This run uses the IHP SG13G2 PDK with a modified .lib file. The gates' delay, capacitance and power values were changed, so the results differ from those of the original IHP SG13G2. The other PDK files (.lef, .gds, wire RC) are unchanged.

$ cat src/rtl/rc_pkg.sv
// Shared RC channel types: link state encoding, pulse-width bus width and a median helper.
// Used by the pulse detector, the channel decoder and the downstream mixer.
package rc_pkg;

    localparam int RC_PW_W = 16;

    typedef enum logic [1:0] {
        RC_NOSIG    = 2'd0,
        RC_ACQ      = 2'd1,
        RC_LOCKED   = 2'd2,
        RC_FAILSAFE = 2'd3
    } rc_state_e;

    typedef enum logic [1:0] {
        EMIT_CONV = 2'd0,
        EMIT_LAST = 2'd1,
        EMIT_FS   = 2'd2
    } rc_emit_e;

    function automatic logic [RC_PW_W-1:0] med3(input logic [RC_PW_W-1:0] a,
                                                input logic [RC_PW_W-1:0] b,
                                                input logic [RC_PW_W-1:0] c);
        logic [RC_PW_W-1:0] lo;
        logic [RC_PW_W-1:0] hi;
        lo = (a < b) ? a : b;
        hi = (a < b) ? b : a;
        if (c < lo) begin
            med3 = lo;
        end else if (c > hi) begin
            med3 = hi;
        end else begin
            med3 = c;
        end
    endfunction

endpackage

$ cat src/rtl/rc_median3.sv
// 3-tap median over the incoming width and the two previous good widths, registered output.
// preload fills every tap with din so the filter starts settled.
module rc_median3
    import rc_pkg::*;
(
    input  logic               clk,
    input  logic               rst_n,
    input  logic               load,
    input  logic               preload,
    input  logic [RC_PW_W-1:0] din,
    output logic [RC_PW_W-1:0] dout
);

    logic [RC_PW_W-1:0] tap0_r;
    logic [RC_PW_W-1:0] tap1_r;
    logic [RC_PW_W-1:0] med_r;

    // Tap history and median result
    always_ff @(posedge clk or negedge rst_n) begin
        if (!rst_n) begin
            tap0_r <= {RC_PW_W{1'b0}};
            tap1_r <= {RC_PW_W{1'b0}};
            med_r  <= {RC_PW_W{1'b0}};
        end else if (preload) begin
            tap0_r <= din;
            tap1_r <= din;
            med_r  <= din;
        end else if (load) begin
            tap0_r <= din;
            tap1_r <= tap0_r;
            med_r  <= med3(din, tap0_r, tap1_r);
        end
    end

    assign dout = med_r;

endmodule

$ cat src/rtl/rc_channel_decoder.sv
// RC channel decoder: validates detector pulse widths, tracks lock/failsafe and streams a
// centred, clamped signed value. Define RC_DEC_MEDIAN3_EN to add a 3-tap median filter.
module rc_channel_decoder
    import rc_pkg::*;
#(
    parameter int                 MIN_TICKS      = 1600,
    parameter int                 MAX_TICKS      = 4400,
    parameter int                 CENTER_TICKS   = 3000,
    parameter int                 HALF_SPAN      = 1000,
    parameter int                 LOCK_COUNT     = 4,
    parameter int                 MISS_LIMIT     = 3,
    parameter int                 TIMEOUT_TICKS  = 100000,
    parameter logic [RC_PW_W-1:0] FAILSAFE_VALUE = 16'h0000
) (
    input  logic               i_clk,
    input  logic               i_rst_n,
    input  logic [RC_PW_W-1:0] i_pulse_width,
    input  logic               i_pw_stb,
    output logic               o_valid,
    input  logic               i_ready,
    output logic [RC_PW_W-1:0] o_value,
    output logic [1:0]         o_state,
    output logic               o_failsafe,
    output logic               o_overrun
);

    localparam int LOCK_W = $clog2(LOCK_COUNT + 1);
    localparam int MISS_W = $clog2(MISS_LIMIT + 1);
    localparam int TMO_W  = $clog2(TIMEOUT_TICKS + 1);
    localparam int DW     = RC_PW_W + 1;
    localparam logic signed [DW-1:0] CENTER_S = DW'(CENTER_TICKS);
    localparam logic signed [DW-1:0] SPAN_S   = DW'(HALF_SPAN);

    rc_state_e          state_r, state_nx_s;
    logic [LOCK_W-1:0]  lock_r, lock_nx_s;
    logic [MISS_W-1:0]  miss_r, miss_nx_s;
    logic [TMO_W-1:0]   tmo_cnt_r;
    logic               failsafe_r, valid_r, overrun_r;
    logic [RC_PW_W-1:0] value_r, last_good_r, value_s, conv_w_s;
    logic               timeout_s, pulse_good_s, pulse_bad_s, lock_hit_s, miss_hit_s;
    logic               emit_s, emit_en_s;
    rc_emit_e           kind_s, kind_en_s;

    function automatic logic [RC_PW_W-1:0] to_value(input logic [RC_PW_W-1:0] w);
        logic signed [DW-1:0] d;
        logic signed [DW-1:0] q;
        d = $signed({1'b0, w}) - CENTER_S;
        if (d > SPAN_S) begin
            q = SPAN_S;
        end else if (d < -SPAN_S) begin
            q = -SPAN_S;
        end else begin
            q = d;
        end
        return q[RC_PW_W-1:0];
    endfunction

    assign pulse_good_s = i_pw_stb && (i_pulse_width >= RC_PW_W'(MIN_TICKS))
                                   && (i_pulse_width <= RC_PW_W'(MAX_TICKS));
    assign pulse_bad_s  = i_pw_stb && !pulse_good_s;
    assign timeout_s    = !i_pw_stb && (tmo_cnt_r == TMO_W'(TIMEOUT_TICKS - 1));
    assign lock_hit_s   = (lock_r + LOCK_W'(1)) == LOCK_W'(LOCK_COUNT);
    assign miss_hit_s   = (miss_r + MISS_W'(1)) == MISS_W'(MISS_LIMIT);

    // Link FSM: next state, counters and what to emit for this pulse or timeout
    always_comb begin
        state_nx_s = state_r;
        lock_nx_s  = lock_r;
        miss_nx_s  = miss_r;
        emit_s     = 1'b0;
        kind_s     = EMIT_CONV;
        if (i_pw_stb || timeout_s) begin
            case (state_r)
                RC_NOSIG: begin
                    if (pulse_good_s) begin
                        state_nx_s = RC_ACQ;
                        lock_nx_s  = LOCK_W'(1);
                    end else begin
                        lock_nx_s  = LOCK_W'(0);
                    end
                end
                RC_ACQ, RC_FAILSAFE: begin
                    if (pulse_good_s && lock_hit_s) begin
                        state_nx_s = RC_LOCKED;
                        lock_nx_s  = LOCK_W'(0);
                        miss_nx_s  = MISS_W'(0);
                        emit_s     = 1'b1;
                    end else if (pulse_good_s) begin
                        lock_nx_s  = lock_r + LOCK_W'(1);
                    end else if (state_r == RC_ACQ) begin
                        state_nx_s = RC_NOSIG;
                        lock_nx_s  = LOCK_W'(0);
                    end else if (pulse_bad_s) begin
                        lock_nx_s  = LOCK_W'(0);
                    end else begin
                        lock_nx_s  = lock_r;
                    end
                end
                RC_LOCKED: begin
                    if (pulse_good_s) begin
                        emit_s     = 1'b1;
                        miss_nx_s  = MISS_W'(0);
                    end else if (pulse_bad_s && !miss_hit_s) begin
                        emit_s     = 1'b1;
                        kind_s     = EMIT_LAST;
                        miss_nx_s  = miss_r + MISS_W'(1);
                    end else begin
                        // miss limit reached or link timed out
                        state_nx_s = RC_FAILSAFE;
                        emit_s     = 1'b1;
                        kind_s     = EMIT_FS;
                        lock_nx_s  = LOCK_W'(0);
                        miss_nx_s  = MISS_W'(0);
                    end
                end
                default: begin
                    state_nx_s = RC_NOSIG;
                    lock_nx_s  = LOCK_W'(0);
                    miss_nx_s  = MISS_W'(0);
                end
            endcase
        end else begin
            state_nx_s = state_r;
        end
    end

`ifdef RC_DEC_MEDIAN3_EN
    logic     emit_d_r;
    rc_emit_e kind_d_r;
    logic     load_s, preload_s;

    assign preload_s = emit_s && (kind_s == EMIT_CONV) && (state_r != RC_LOCKED);
    assign load_s    = emit_s && (kind_s == EMIT_CONV) && (state_r == RC_LOCKED);

    rc_median3 u_median3 (
        .clk     (i_clk),
        .rst_n   (i_rst_n),
        .load    (load_s),
        .preload (preload_s),
        .din     (i_pulse_width),
        .dout    (conv_w_s)
    );

    // Delay the emit decision to line up with the registered median
    always_ff @(posedge i_clk or negedge i_rst_n) begin
        if (!i_rst_n) begin
            emit_d_r <= 1'b0;
            kind_d_r <= EMIT_CONV;
        end else begin
            emit_d_r <= emit_s;
            kind_d_r <= kind_s;
        end
    end

    assign emit_en_s = emit_d_r;
    assign kind_en_s = kind_d_r;
`else
    assign emit_en_s = emit_s;
    assign kind_en_s = kind_s;
    assign conv_w_s  = i_pulse_width;
`endif

    // Select the value for the outgoing sample
    always_comb begin
        value_s = FAILSAFE_VALUE;
        case (kind_en_s)
            EMIT_CONV: value_s = to_value(conv_w_s);
            EMIT_LAST: value_s = last_good_r;
            EMIT_FS:   value_s = FAILSAFE_VALUE;
            default:   value_s = FAILSAFE_VALUE;
        endcase
    end

    // Link state, counters and the timeout timer
    always_ff @(posedge i_clk or negedge i_rst_n) begin
        if (!i_rst_n) begin
            state_r    <= RC_NOSIG;
            lock_r     <= LOCK_W'(0);
            miss_r     <= MISS_W'(0);
            tmo_cnt_r  <= TMO_W'(0);
            failsafe_r <= 1'b0;
        end else begin
            state_r    <= state_nx_s;
            lock_r     <= lock_nx_s;
            miss_r     <= miss_nx_s;
            failsafe_r <= (state_nx_s == RC_FAILSAFE);
            if (i_pw_stb || timeout_s) begin
                tmo_cnt_r <= TMO_W'(0);
            end else begin
                tmo_cnt_r <= tmo_cnt_r + TMO_W'(1);
            end
        end
    end

    // Output stream register with valid/ready hold and sticky overrun
    always_ff @(posedge i_clk or negedge i_rst_n) begin
        if (!i_rst_n) begin
            valid_r     <= 1'b0;
            value_r     <= {RC_PW_W{1'b0}};
            overrun_r   <= 1'b0;
            last_good_r <= {RC_PW_W{1'b0}};
        end else begin
            if (emit_en_s) begin
                valid_r <= 1'b1;
                value_r <= value_s;
                if (valid_r && !i_ready) begin
                    overrun_r <= 1'b1;
                end
            end else if (valid_r && i_ready) begin
                valid_r <= 1'b0;
            end
            if (emit_en_s && (kind_en_s == EMIT_CONV)) begin
                last_good_r <= value_s;
            end
        end
    end

    assign o_valid    = valid_r;
    assign o_value    = value_r;
    assign o_state    = state_r;
    assign o_failsafe = failsafe_r;
    assign o_overrun  = overrun_r;

endmodule

$ cat config.mk
export PLATFORM = ihp-sg13g2
export DESIGN_NAME = rc_channel_decoder
export DESIGN_NICKNAME = d
export VERILOG_FILES = /design/src/rtl/rc_pkg.sv /design/src/rtl/rc_median3.sv /design/src/rtl/rc_channel_decoder.sv
export SDC_FILE = /design/constraint.sdc
export NUM_CORES = 1
export LEC_CHECK = 0
export BUFFER_PORTS_ARGS = -buffer_cell sg13g2_buf_2
export CORE_MARGIN = 22
export CORE_UTILIZATION = 30
export DETAILED_ROUTE_END_ITERATION = 10
export LIB_FILES = /design/modified/sg13g2_stdcell_typ_1p20V_25C.lib
export PLACE_DENSITY = 0.48
export SYNTH_ARGS = -nofsm -noshare
export SYNTH_HDL_FRONTEND = slang
export SYNTH_HIERARCHICAL = 1
export SYNTH_SLANG_ARGS = --single-unit
$ cat constraint.sdc
create_clock -name i_clk -period 1.8 [get_ports i_clk]
set_input_delay 0.18 -clock i_clk [delete_from_list [all_inputs] [get_ports i_clk]]
set_output_delay 0.18 -clock i_clk [all_outputs]
set_load 0.005 [all_outputs]
$ cat ihp-sg13g2_excerpts/config.mk
# Some lines of ihp-sg13g2/config.mk
# The design's config.mk overrides what is set with ?=.
export DONT_USE_CELLS += \
sg13g2_lgcp_1 \
sg13g2_sighold \
sg13g2_slgcp_1 \
sg13g2_dfrbp_2
export IO_PLACER_V ?= Metal2
export IO_PLACER_H ?= Metal3
export MIN_ROUTING_LAYER    ?= Metal2
export MAX_ROUTING_LAYER    ?= Metal5
$ cat ihp-sg13g2_excerpts/tech.lef
# Some lines of ihp-sg13g2/lef/sg13g2_tech.lef
LAYER Metal2
  TYPE ROUTING ;
  DIRECTION VERTICAL ;
  PITCH 0.48 ;
  WIDTH 0.20 ;
END Metal2
LAYER Metal3
  TYPE ROUTING ;
  DIRECTION HORIZONTAL ;
  PITCH 0.42 ;
  WIDTH 0.20 ;
END Metal3
LAYER Metal4
  TYPE ROUTING ;
  DIRECTION VERTICAL ;
  PITCH 0.48 ;
  WIDTH 0.20 ;
END Metal4
LAYER Metal5
  TYPE ROUTING ;
  DIRECTION HORIZONTAL ;
  PITCH 0.42 ;
  WIDTH 0.20 ;
END Metal5
# Some lines of ihp-sg13g2/lef/sg13g2_stdcell.lef
SITE CoreSite
  CLASS CORE ;
  SIZE 0.48 BY 3.78 ;
END CoreSite
$ cat ihp-sg13g2_excerpts/setRC.tcl
# Some lines of ihp-sg13g2/setRC.tcl
# kohm/um and pF/um, for estimates until the routed wires are extracted.
set_layer_rc -layer Metal2 -resistance 2.53519E-03 -capacitance 1.69121E-04
set_layer_rc -layer Metal3 -resistance 1.54329E-03 -capacitance 1.82832E-04
set_layer_rc -layer Metal4 -resistance 6.31424E-04 -capacitance 1.66454E-04
set_layer_rc -layer Metal5 -resistance 6.84051E-04 -capacitance 8.57431E-05
set_wire_rc -signal -resistance 2.07259E-03 -capacitance 1.73072E-04
set_wire_rc -clock -resistance 2.48603E-03 -capacitance 1.44812E-04
$ cat ihp-sg13g2_excerpts/modified/cells.lib
/* Modified .lib (not the original IHP SG13G2 values) */
/* An excerpt, not the whole library; the values are the modified ones that the flow read. It holds,
   for a selection of cell families, the type with the most instances after synthesis. It also
   covers part of the worst setup path after layout. Delay tables are given for some arcs of that
   path, cut to the rows and columns near its slews and loads. Where several tables fit an arc's
   edges, the slowest sets its delay; tables that set no delay on this path are left out. The other
   tables are samples, cut to their first index points. Everything else is left out. */
/* /design/modified/sg13g2_stdcell_typ_1p20V_25C.lib (modified) */
library (sg13g2_stdcell_typ_1p20V_25C) {
  delay_model : table_lookup;
  capacitive_load_unit (1,pf);
  leakage_power_unit : "1pW";
  time_unit : "1ns";
  voltage_unit : "1V";
  nom_voltage : 1.2;
  power_lut_template (POWER_7x7ds1) {
    variable_1 : input_transition_time;
    variable_2 : total_output_net_capacitance;
  }
  lu_table_template (TIMING_DELAY_7x7ds1) {
    variable_1 : input_net_transition;
    variable_2 : total_output_net_capacitance;
  }
  power_lut_template (passive_POWER_7x1ds1) {
    variable_1 : input_transition_time;
  }
  cell (sg13g2_a21o_1) {
    area : 12.7008;
    cell_leakage_power : 258.022;
    pin (X) {
      direction : "output";
      function : "((A1*A2)+B1)";
      max_capacitance : 0.3;
      timing () {
        related_pin : "A2";
        timing_sense : positive_unate;
        timing_type : combinational;
        when : "!B1";
        cell_rise (TIMING_DELAY_7x7ds1) {
          index_1 ("0.0966, 0.174");
          index_2 ("0.001, 0.0234");
          values ( \
            "0.169792, 0.272048", \
            "0.204726, 0.308559" \
          );
        }
      }
    }
    pin (A1) {
      direction : "input";
      capacitance : 0.00383179;
    }
    pin (A2) {
      direction : "input";
      capacitance : 0.00395835;
    }
    pin (B1) {
      direction : "input";
      capacitance : 0.0037106;
    }
  }
  cell (sg13g2_and2_1) {
    area : 9.072;
    pin (X) {
      direction : "output";
      function : "(A*B)";
      max_capacitance : 0.3;
      timing () {
        related_pin : "B";
        timing_sense : positive_unate;
        timing_type : combinational;
        cell_rise (TIMING_DELAY_7x7ds1) {
          index_1 ("0.174, 0.3294, 0.6408");
          index_2 ("0.039, 0.0648");
          values ( \
            "0.258758, 0.336994", \
            "0.294565, 0.372755", \
            "0.347867, 0.425969" \
          );
        }
      }
    }
    pin (A) {
      direction : "input";
      capacitance : 0.0032799;
    }
    pin (B) {
      direction : "input";
      capacitance : 0.00327159;
    }
  }
  cell (sg13g2_and3_1) {
    area : 12.7008;
    cell_leakage_power : 200.927;
    pin (X) {
      direction : "output";
      function : "(A*B*C)";
      max_capacitance : 0.3;
    }
    pin (A) {
      direction : "input";
      capacitance : 0.00327108;
    }
    pin (B) {
      direction : "input";
      capacitance : 0.00324359;
    }
    pin (C) {
      direction : "input";
      capacitance : 0.003254;
    }
  }
  cell (sg13g2_buf_2) {
    area : 9.072;
    cell_leakage_power : 354.013;
    pin (X) {
      direction : "output";
      function : "A";
      max_capacitance : 0.6;
      timing () {
        related_pin : "A";
        timing_sense : positive_unate;
        timing_type : combinational;
        cell_rise (TIMING_DELAY_7x7ds1) {
          index_1 ("0.0186, 0.0966, 0.174, 0.3294");
          index_2 ("0.001, 0.0468, 0.078");
          values ( \
            "0.0661606, 0.148918, 0.200561", \
            "0.11034, 0.194373, 0.245959", \
            "0.138925, 0.224706, 0.276371", \
            "0.180295, 0.271066, 0.32189" \
          );
        }
      }
    }
    pin (A) {
      direction : "input";
      capacitance : 0.00340504;
    }
  }
  cell (sg13g2_dfrbpq_1) {
    area : 48.9888;
    cell_leakage_power : 760.669;
    pin (Q) {
      direction : "output";
      function : "IQ";
      max_capacitance : 0.3;
      timing () {
        related_pin : "CLK";
        timing_sense : non_unate;
        timing_type : rising_edge;
        cell_rise (TIMING_DELAY_7x7ds1) {
          index_1 ("0.0186, 0.0966");
          index_2 ("0.001, 0.0234, 0.039");
          values ( \
            "0.165691, 0.234849, 0.280764", \
            "0.205516, 0.275284, 0.321322" \
          );
        }
      }
    }
    pin (CLK) {
      direction : "input";
      capacitance : 0.00296356;
      internal_power () {
        rise_power (passive_POWER_7x1ds1) {
          index_1 ("0.0186, 0.0966");
          values ( \
            "0.00673855, 0.0065029" \
          );
        }
      }
    }
    pin (D) {
      direction : "input";
      capacitance : 0.00151899;
    }
    pin (RESET_B) {
      direction : "input";
      capacitance : 0.00544273;
    }
    ff (IQ,IQN) {
      clear : "RESET_B'";
      clocked_on : "CLK";
      next_state : "D";
    }
  }
  cell (sg13g2_inv_1) {
    area : 5.4432;
    cell_leakage_power : 97.655;
    pin (Y) {
      direction : "output";
      function : "!(A)";
      max_capacitance : 0.3;
      timing () {
        related_pin : "A";
        timing_sense : negative_unate;
        timing_type : combinational;
        cell_rise (TIMING_DELAY_7x7ds1) {
          index_1 ("0.0186, 0.0966, 0.174");
          index_2 ("0.001, 0.0234");
          values ( \
            "0.0220042, 0.0908397", \
            "0.0426217, 0.136296", \
            "0.0529215, 0.172302" \
          );
        }
      }
    }
    pin (A) {
      direction : "input";
      capacitance : 0.00335492;
    }
  }
  cell (sg13g2_mux2_1) {
    area : 18.144;
    cell_leakage_power : 605.994;
    pin (X) {
      direction : "output";
      function : "(!S*A0)+(S*A1)";
      max_capacitance : 0.3;
      timing () {
        related_pin : "A0";
        timing_sense : positive_unate;
        timing_type : combinational;
        cell_rise (TIMING_DELAY_7x7ds1) {
          index_1 ("0.0186, 0.0966");
          index_2 ("0.001, 0.0234");
          values ( \
            "0.0699862, 0.132546", \
            "0.101446, 0.1643" \
          );
        }
      }
      internal_power () {
        related_pin : "S";
        rise_power (POWER_7x7ds1) {
          index_1 ("0.0186, 0.0966");
          index_2 ("0.001, 0.0234");
          values ( \
            "0.00544606, 0.00567442", \
            "0.00539126, 0.00560804" \
          );
        }
      }
    }
    pin (A0) {
      direction : "input";
      capacitance : 0.00389277;
    }
    pin (A1) {
      direction : "input";
      capacitance : 0.00403845;
    }
    pin (S) {
      direction : "input";
      capacitance : 0.00707043;
    }
  }
  cell (sg13g2_nand2_1) {
    area : 7.2576;
    cell_leakage_power : 133.243;
    pin (Y) {
      direction : "output";
      function : "!(A*B)";
      max_capacitance : 0.3;
      timing () {
        related_pin : "A";
        timing_sense : negative_unate;
        timing_type : combinational;
        cell_rise (TIMING_DELAY_7x7ds1) {
          index_1 ("0.0186, 0.0966, 0.174");
          index_2 ("0.001, 0.0234, 0.039");
          values ( \
            "0.0333955, 0.127685, 0.191241", \
            "0.0642472, 0.190384, 0.256208", \
            "0.0796436, 0.240063, 0.313748" \
          );
        }
      }
    }
    pin (A) {
      direction : "input";
      capacitance : 0.00328996;
    }
    pin (B) {
      direction : "input";
      capacitance : 0.00339506;
    }
  }
  cell (sg13g2_nor2_1) {
    area : 7.2576;
    cell_leakage_power : 189.895;
    pin (Y) {
      direction : "output";
      function : "!(A+B)";
      max_capacitance : 0.3;
    }
    pin (A) {
      direction : "input";
      capacitance : 0.00398329;
    }
    pin (B) {
      direction : "input";
      capacitance : 0.00382397;
    }
  }
  cell (sg13g2_nor3_1) {
    area : 9.072;
    pin (Y) {
      direction : "output";
      function : "!(A+B+C)";
      max_capacitance : 0.3;
      timing () {
        related_pin : "A";
        timing_sense : negative_unate;
        timing_type : combinational;
        cell_rise (TIMING_DELAY_7x7ds1) {
          index_1 ("0.0966, 0.174");
          index_2 ("0.001, 0.0234");
          values ( \
            "0.10848, 0.321163", \
            "0.124943, 0.344164" \
          );
        }
      }
    }
    pin (A) {
      direction : "input";
      capacitance : 0.00394438;
    }
    pin (B) {
      direction : "input";
      capacitance : 0.00395916;
    }
    pin (C) {
      direction : "input";
      capacitance : 0.00379738;
    }
  }
  cell (sg13g2_o21ai_1) {
    area : 9.072;
    cell_leakage_power : 225.419;
    pin (Y) {
      direction : "output";
      function : "!((A1+A2)*B1)";
      max_capacitance : 0.3;
      timing () {
        related_pin : "B1";
        timing_sense : negative_unate;
        timing_type : combinational;
        when : "(!A1 * A2)";
        cell_fall (TIMING_DELAY_7x7ds1) {
          index_1 ("0.0186, 0.0966, 0.174, 0.3294");
          index_2 ("0.0234, 0.039, 0.0648");
          values ( \
            "0.117896, 0.178304, 0.278106", \
            "0.155011, 0.216328, 0.316261", \
            "0.186739, 0.252215, 0.353843", \
            "0.235664, 0.312338, 0.423589" \
          );
        }
      }
      internal_power () {
        related_pin : "B1";
        rise_power (POWER_7x7ds1) {
          index_1 ("0.0186, 0.0966");
          index_2 ("0.001, 0.0234");
          values ( \
            "0.000914854, 0.00119228", \
            "0.000832005, 0.00106478" \
          );
        }
      }
    }
    pin (A1) {
      direction : "input";
      capacitance : 0.00465274;
    }
    pin (A2) {
      direction : "input";
      capacitance : 0.00461003;
    }
    pin (B1) {
      direction : "input";
      capacitance : 0.00442929;
    }
  }
  cell (sg13g2_or2_1) {
    area : 9.072;
    cell_leakage_power : 328.6;
    pin (X) {
      direction : "output";
      function : "(A+B)";
      max_capacitance : 0.3;
      timing () {
        related_pin : "A";
        timing_sense : positive_unate;
        timing_type : combinational;
        cell_rise (TIMING_DELAY_7x7ds1) {
          index_1 ("0.0186, 0.0966, 0.174");
          index_2 ("0.001, 0.0234, 0.039");
          values ( \
            "0.0636944, 0.138245, 0.187325", \
            "0.105689, 0.180832, 0.229971", \
            "0.132772, 0.208896, 0.257989" \
          );
        }
      }
    }
    pin (A) {
      direction : "input";
      capacitance : 0.00286375;
    }
    pin (B) {
      direction : "input";
      capacitance : 0.00266466;
    }
  }
  cell (sg13g2_xor2_1) {
    area : 14.5152;
    cell_leakage_power : 524.88;
    pin (X) {
      direction : "output";
      function : "(A^B)";
      max_capacitance : 0.3;
      timing () {
        related_pin : "A";
        timing_sense : non_unate;
        timing_type : combinational;
        cell_rise (TIMING_DELAY_7x7ds1) {
          index_1 ("0.0186, 0.0966");
          index_2 ("0.001, 0.0234, 0.039");
          values ( \
            "0.0593135, 0.192574, 0.283843", \
            "0.088213, 0.226005, 0.317571" \
          );
        }
      }
    }
    pin (A) {
      direction : "input";
      capacitance : 0.00844555;
    }
    pin (B) {
      direction : "input";
      capacitance : 0.00754935;
    }
  }
}
Results with the modified .lib:
Word-level counts from Yosys, hierarchy flattened

Cells that the tools add are included.
W data, S select, Z words.

ROM bits: 0
Register bits: 59
Input bits: 20
RAM bits: 0
Word-level logic and storage cells: 84
Memories kept: 0
Latch bits: 0
Output and inout port bits: 21

Bitwise gates (word level): 0
Eq/ne operators: 12
Divide/modulo/power cells: 0
Multiplexer cells: 33
Reduce and logical (&&, ||, !) cells: 22
Add/subtract/negate cells: 4
Multipliers: 0
Shifts and indexed selects: 0
Magnitude comparators: 4

Operators with widths:

| kind                     | count |
|---|---|
| $mux W16                 | 2 |
| $pmux W16 S2             | 1 |
| $mux W2                  | 14 |
| $mux W3                  | 6 |
| $add A17 B1 Y17 const B  | 1 |
| $eq A17 B17 Y1 const B   | 1 |
| $gt A17 B11 Y1 const B   | 1 |
| $lt A17 B11 Y1 const B   | 1 |
| $mux W17                 | 1 |
| $sub A16 B12 Y17 const B | 1 |
| $ge A16 B11 Y1 const B   | 1 |
| $le A16 B13 Y1 const B   | 1 |
| $logic_and A1 B1 Y1      | 9 |
| $pmux W3 S3              | 1 |
| $eq A2 B2 Y1 const B     | 4 |
| $ne A2 B2 Y1 const B     | 3 |
| $pmux W2 S3              | 1 |
| $mux W1                  | 5 |
| $ne A5 B5 Y1 const B     | 1 |
| $eq A2 B1 Y1 const B     | 2 |
| $logic_not A1 Y1         | 4 |
| $logic_not A2 Y1         | 2 |
| $pmux W2 S2              | 1 |
| $reduce_and A4 Y1        | 1 |
| other kinds (9)          | 10 |

Longest topological paths before layout

Word-level depth: 12
Depth in mapped cells: 9
Gate-level depth less buffers: 6

Least setup slack after synthesis

OpenSTA, ideal clock, no wires.

Path type: register to register
Start point: register tmo_cnt_r[0]
End point: register tmo_cnt_r[13]
Period minus slack after synthesis: 1.743 ns
Stages on the path, launching flop included: 7
Path buffers: 0
Setup slack: 0.057 ns
Setup time: 0.130 ns
Arrival: 1.613 ns
Required time: 1.670 ns
Path through: dfrbpq_1 -> and4_2 -> nand4_1 -> nor3_2 -> nand4_1 -> xor2_1 -> nor2_2

Cells in the longest elaborated chain, start to end: 4
Elaborated cells between the ends (all ways): 5
Those cells by class: add/sub (1); eq/ne (1); mux (1); reduce/logical (2)

Ends and longest elaborated chain:

| element                                                 | RTL line                  | text |
|---|---|---|
| start, declared                                         | rc_channel_decoder.sv:37  | `logic [TMO_W-1:0] tmo_cnt_r;` |
| start signal, assigned                                  | rc_channel_decoder.sv:190 | `tmo_cnt_r <= tmo_cnt_r + TMO_W'(1);` |
| branches (longest 3 deep; another with $add A17 B1 Y17) | --                        |  |
| $mux W17 *                                              | rc_channel_decoder.sv:187 | `if (i_pw_stb \|\| timeout_s) begin` |

Every way passes the cells marked *.
A chain may end at the register's enable or synchronous reset.

Worst setup path after layout

Start point: input i_pw_stb
End point: register value_r[10], in the netlist o_value[10]

Cells in the longest elaborated chain, start to end: 11
Elaborated cells between the ends (all ways): 19
Those cells by class: eq/ne (1); mux (8); reduce/logical (10)

Ends and longest elaborated chain:

| element                                                 | RTL line                  | text |
|---|---|---|
| start, declared                                         | rc_channel_decoder.sv:18  | `input logic i_pw_stb,` |
| $logic_and A1 B1 Y1                                     | rc_channel_decoder.sv:58  | `assign pulse_good_s = i_pw_stb && (i_pulse_width >= RC_PW_W'(MIN_TICKS))` |
| $logic_and A1 B1 Y1                                     | rc_channel_decoder.sv:59  | `&& (i_pulse_width <= RC_PW_W'(MAX_TICKS));` |
| $logic_not A1 Y1                                        | rc_channel_decoder.sv:60  | `assign pulse_bad_s = i_pw_stb && !pulse_good_s;` |
| $logic_and A1 B1 Y1                                     | rc_channel_decoder.sv:60  |  |
| $logic_and A1 B1 Y1                                     | rc_channel_decoder.sv:103 | `end else if (pulse_bad_s && !miss_hit_s) begin` |
| $mux W2                                                 | rc_channel_decoder.sv:103 |  |
| $mux W2                                                 | rc_channel_decoder.sv:100 | `if (pulse_good_s) begin` |
| $mux W2                                                 | rc_channel_decoder.sv:73  | `case (state_r)` |
| $mux W2                                                 | rc_channel_decoder.sv:72  | `if (i_pw_stb \|\| timeout_s) begin` |
| $eq A2 B1 Y1 / $logic_not A2 Y1 (equally long branches) | rc_channel_decoder.sv:166 | `case (kind_en_s)` |
| $pmux W16 S2                                            | rc_channel_decoder.sv:166 |  |
| end signal, assigned                                    | rc_channel_decoder.sv:199 | `value_r <= {RC_PW_W{1'b0}};` |
| end signal, assigned                                    | rc_channel_decoder.sv:205 | `value_r <= value_s;` |
| end, declared                                           | rc_channel_decoder.sv:39  | `logic [RC_PW_W-1:0] value_r, last_good_r, value_s, conv_w_s;` |

Parallel ways exist; a longest one is shown, timed or not.

Cells and area after synthesis, for the excerpt's cell types

Cells by type:

| cell                          | count | area (um^2) |
|---|---|---|
| dfrbpq_1                      | 59    | 2,890.3 |
| o21ai_1                       | 29    | 263.1 |
| nand2_1                       | 26    | 188.7 |
| nor2_1                        | 22    | 159.7 |
| a21o_1                        | 19    | 241.3 |
| mux2_1                        | 16    | 290.3 |
| inv_1                         | 15    | 81.6 |
| xor2_1                        | 13    | 188.7 |
| buf_2                         | 10    | 90.7 |
| and3_1                        | 8     | 101.6 |
| and2_1                        | 7     | 63.5 |
| nor3_1                        | 6     | 54.4 |
| or2_1                         | 5     | 45.4 |
| types not in the excerpt (20) | 77    | 872.4 |
| all cells                     | 312   | 5,531.8 |

Cell delays on the worst setup path of the routed design

Loads are pin plus wire capacitance. Wire resistance can move a delay away from a plain table lookup.

Path type: input to register
Input arrival: 0.1800 ns

Arc by arc:

| cell          | timing arc | transitions  | wire delay to the input (ns) | input slew (ns) | output load (pF) | arc delay (ns) |
|---|---|---|---|---|---|---|
| dlygate4sd3_1 | A to X     | rise to rise | 0.0000                       | 0.0000          | 0.0044           | 0.4095 |
| buf_2         | A to X     | rise to rise | 0.0000                       | 0.0464          | 0.0455           | 0.1620 |
| o21ai_1       | B1 to Y    | rise to fall | 0.0012                       | 0.1197          | 0.0267           | 0.1775 |
| nor3_1        | A to Y     | fall to rise | 0.0004                       | 0.1595          | 0.0162           | 0.2693 |
| and2_1        | B to X     | rise to rise | 0.0001                       | 0.2522          | 0.0423           | 0.2863 |
| buf_2         | A to X     | rise to rise | 0.0008                       | 0.1947          | 0.0350           | 0.2082 |
| a21o_1        | A2 to X    | rise to rise | 0.0008                       | 0.0988          | 0.0067           | 0.1970 |
| mux2_1        | A0 to X    | rise to rise | 0.0001                       | 0.0645          | 0.0046           | 0.0985 |

Arrival: 1.9918 ns
Required time: 2.1209 ns
Setup slack: 0.1290 ns

Results with the modified .lib:
==> metrics.txt <==
status=finished with violations; violated checks=max-fanout violations; layout cell share with drive strength beyond 1=19.58%; critical path data arrival time=roughly 2000 ps; largest area contributor in the netlist=dfrbpq_1; Ports=41; Nets=441; post-DR vias/cell=between 6 and 7; Synth top area share=a little over half; CTS clk-pin slew, worst paths=around 40 ps; row count=35; Clock Sink Count=59; Synth Register Bits=a little under 60; Net Count, Synth=around 330; wire length per cell=approximately 26 um; max-fanout violation count=1; Metal3 routed WL=between 5000 and 6000 um; grt total ovfl=0; Ant. Diodes=0; most used flip-flop cell after synthesis=dfrbpq_1; complex-gate fraction of the synthesized area=~14%; maximum clock frequency=between 500 and 600 MHz; Die ar.=around 32,000 um2; Max FO, Critical Path=8; PnR worst setup slack=between 100 and 150 ps; Final Hold Viols=0; Net Sw Frac=between 20% and 30%; Metal4 wire length=between 100 and 150 um; mux contribution to synthesized area=under 10%; drt pass-1 iters=4; TritonCTS Buffers=17; Comb pwr share=under 10%; post-synthesis simple-gate area fraction=19.22%; TritonCTS clock tree=built; Metal2 Routed Length=5735 um; worst vdd ir=5031 uV; type of the worst setup path=primary input to flop; routed wire length=11,080 um; hpwl dp=8575 um; Global Route Usage Sum=approximately 4.9%; P&R area growth vs syn=22.47%; worst hold path class=primary input to flop; Final period util=roughly 93%; dominant cells by area after synthesis=dfrbpq_1 (52%), mux2_1 (5.2%), o21ai_1 (4.8%); Final Wtd Congestion=just over 0.5; syn avg cell area=about 18 um2; RSZ-0062 raised after global routing=true; Pwr Total=~2.2 mW; Tapcell Cnt=0; Pwr Density=331.9 nW/um2; Mapped Area=~5500 um2; starting density of the core=a little under a third; Pleak=1392 nW; largest family of logic cells by synthesized area=simple AND/OR/NAND/NOR gates; CP endpoint kind=flop; xor/xnor share of the synthesized area=5.510%; die height=between 150 and 200 um; DRC=0; initial antenna violation count=0; Max Cap Viol=0; Clock Power Share=46.2%; Syn. warnings=3; Tightest Pin Transition=around 300 ps; largest net degree at the start of global routing=17; relative slew slack=between 80% and 90%; core area=approximately 18,000 um2; vias in the first global route=2,750; clock root cell=buf_4; sequential power share=48.1%; Port Buffer Count=40; Worst EP required=~2100 ps; Synth cell types=33; synthesized instance count=around 310; Setup crit start kind=primary input; Setup Slack @ Placement=-80.23 ps; Final Slew Violations=0; Psw=approximately 0.52 mW; detailed-route via count=about 2,600; drt first-iter violations=87; # setup viols final=0; post-synthesis sequential area ratio=roughly 52%; CTS max path bufs=2; FILL cells=~1,200; first-pass GRT wire length=between 15,000 and 20,000 um; post-layout util=about 38%; Clock Skew=5.616 ps; remaining antenna violation count=0; final setup TNS=0 ps; htree depth=4; min Tclk post-route=1671 ps; die width=roughly 180 um; Pint=about 1.7 mW; clock insertion delay at the later pin of the skew report=450 ps
-- final timing paths --
path | start | to | slack, ps | cells past startpoint
min in group asynchronous | i_rst_n | last_good_r[5]$_DFFE_PN0P_ | 460 | 2
max in group asynchronous | i_rst_n | tmo_cnt_r[13]$_DFF_PN0_ | 760 | 4
hold reg to reg | o_overrun$_DFFE_PN0P_ | o_overrun$_DFFE_PN0P_ | 310 | 2
setup / recovery | i_pw_stb | o_value[10]$_DFFE_PN0P_ | 130 | 8
hold / removal | i_pulse_width[1] | last_good_r[1]$_DFFE_PN0P_ | 40 | 3
setup reg to reg | tmo_cnt_r[2]$_DFF_PN0_ | o_value[0]$_DFFE_PN0P_ | 130 | 7
-- through the flow --
step / hold slack (ps) / instance area (um2) / cells
floorplan: 239.8 / 5532 / 312
global placement: 297.2 / 6271 / 397
detailed placement: 297.1 / 6271 / 397
CTS: 7.976 / 6731 / 421
global route: 26.09 / 6775 / 424
finish: 36.01 / 6775 / 424
-- sequential cells by signal (all words and copies together) (netlist names) --
signal,flops
o_state,2
lock_r,3
o_failsafe,1
tmo_cnt_r,17
o_value,16
o_overrun,1
o_valid,1
last_good_r,16
miss_r,2
-- area by class of cell --
type | instances | area, um2 | area share (%)
clock buffers | 22 | 428.2 | 6.320
inverters | 15 | 81.65 | 1.205
multi-input cells | 225 | 2444 | 36.07
flip-flops and latches | 59 | 2894 | 42.72
repair buffers | 103 | 927.2 | 13.69
-- cell usage after synthesis, types with 2 or more instances --
master,count
dfrbpq_1,59
o21ai_1,29
nand2_1,26
nor2_1,22
a21o_1,19
mux2_1,16
inv_1,15
nand3_1,15
xor2_1,13
buf_2,10
a22oi_1,9
and3_1,8
xnor2_1,8
a21oi_1,7
a221oi_1,7
and2_1,7
nand4_1,7
nand2b_1,6
nor3_1,6
or2_1,5
nor2_2,3
buf_1,2
nor4_1,2
or3_1,2
-- power groups by stage --
stage	Sequential (mW)	Clock, mW	Combinational [mW]
6_report	1.08	1.04	0.127
5_1_grt	1.08	1.13	0.140
3_5_place_dp	1.10	0	0.122
3_3_place_gp	1.10	0	0.122
2_1_floorplan	1.10	0	0.0456
4_1_cts	1.08	1.07	0.125
-- what timing repair did --
item / 4_1_cts / 5_1_grt
hold buffers: 2 / 1
gates resized for setup: 0 / 4
hold endpoints to repair: 2 / 3
setup buffers: 0 / 2
setup endpoints to repair: 0 / 36
-- logic make-up after synthesis --
family,count (synthesis)
xor gates and xnor gates,21
muxes,16
buffers and inverters,28
AOI/OAI and AO/OA,72
DFF,59
and+or+nand+nor,116
-- worst max-delay path, cell delays in order --
cell and delay [ps]:
dlygate4sd3_1 410, buf_2 160, o21ai_1 180, nor3_1 270
and2_1 290, buf_2 210, a21o_1 200, mux2_1 100
-- routing by layer --
metal	vias to the layer above	GRT usage [%]	share of wire, %
Metal1	1369	-	-
Metal2	1180	11.49	52
Metal3	35	8.293	47
Metal4	0	0	1.0
Metal5	-	0	0
-- placed cells by master, fill, tap and decap left out, types with 9 or more instances in the layout --
cell and instances:
mux2_1 16, nand3_1 15, a22oi_1 9, a21o_1 19, buf_1 50, buf_8 17, xor2_1 13, dfrbpq_1 57
inv_1 15, nand2_1 26, nor2_1 22, buf_2 47, o21ai_1 29
Note: power is estimated with default switching activity, not from simulation.
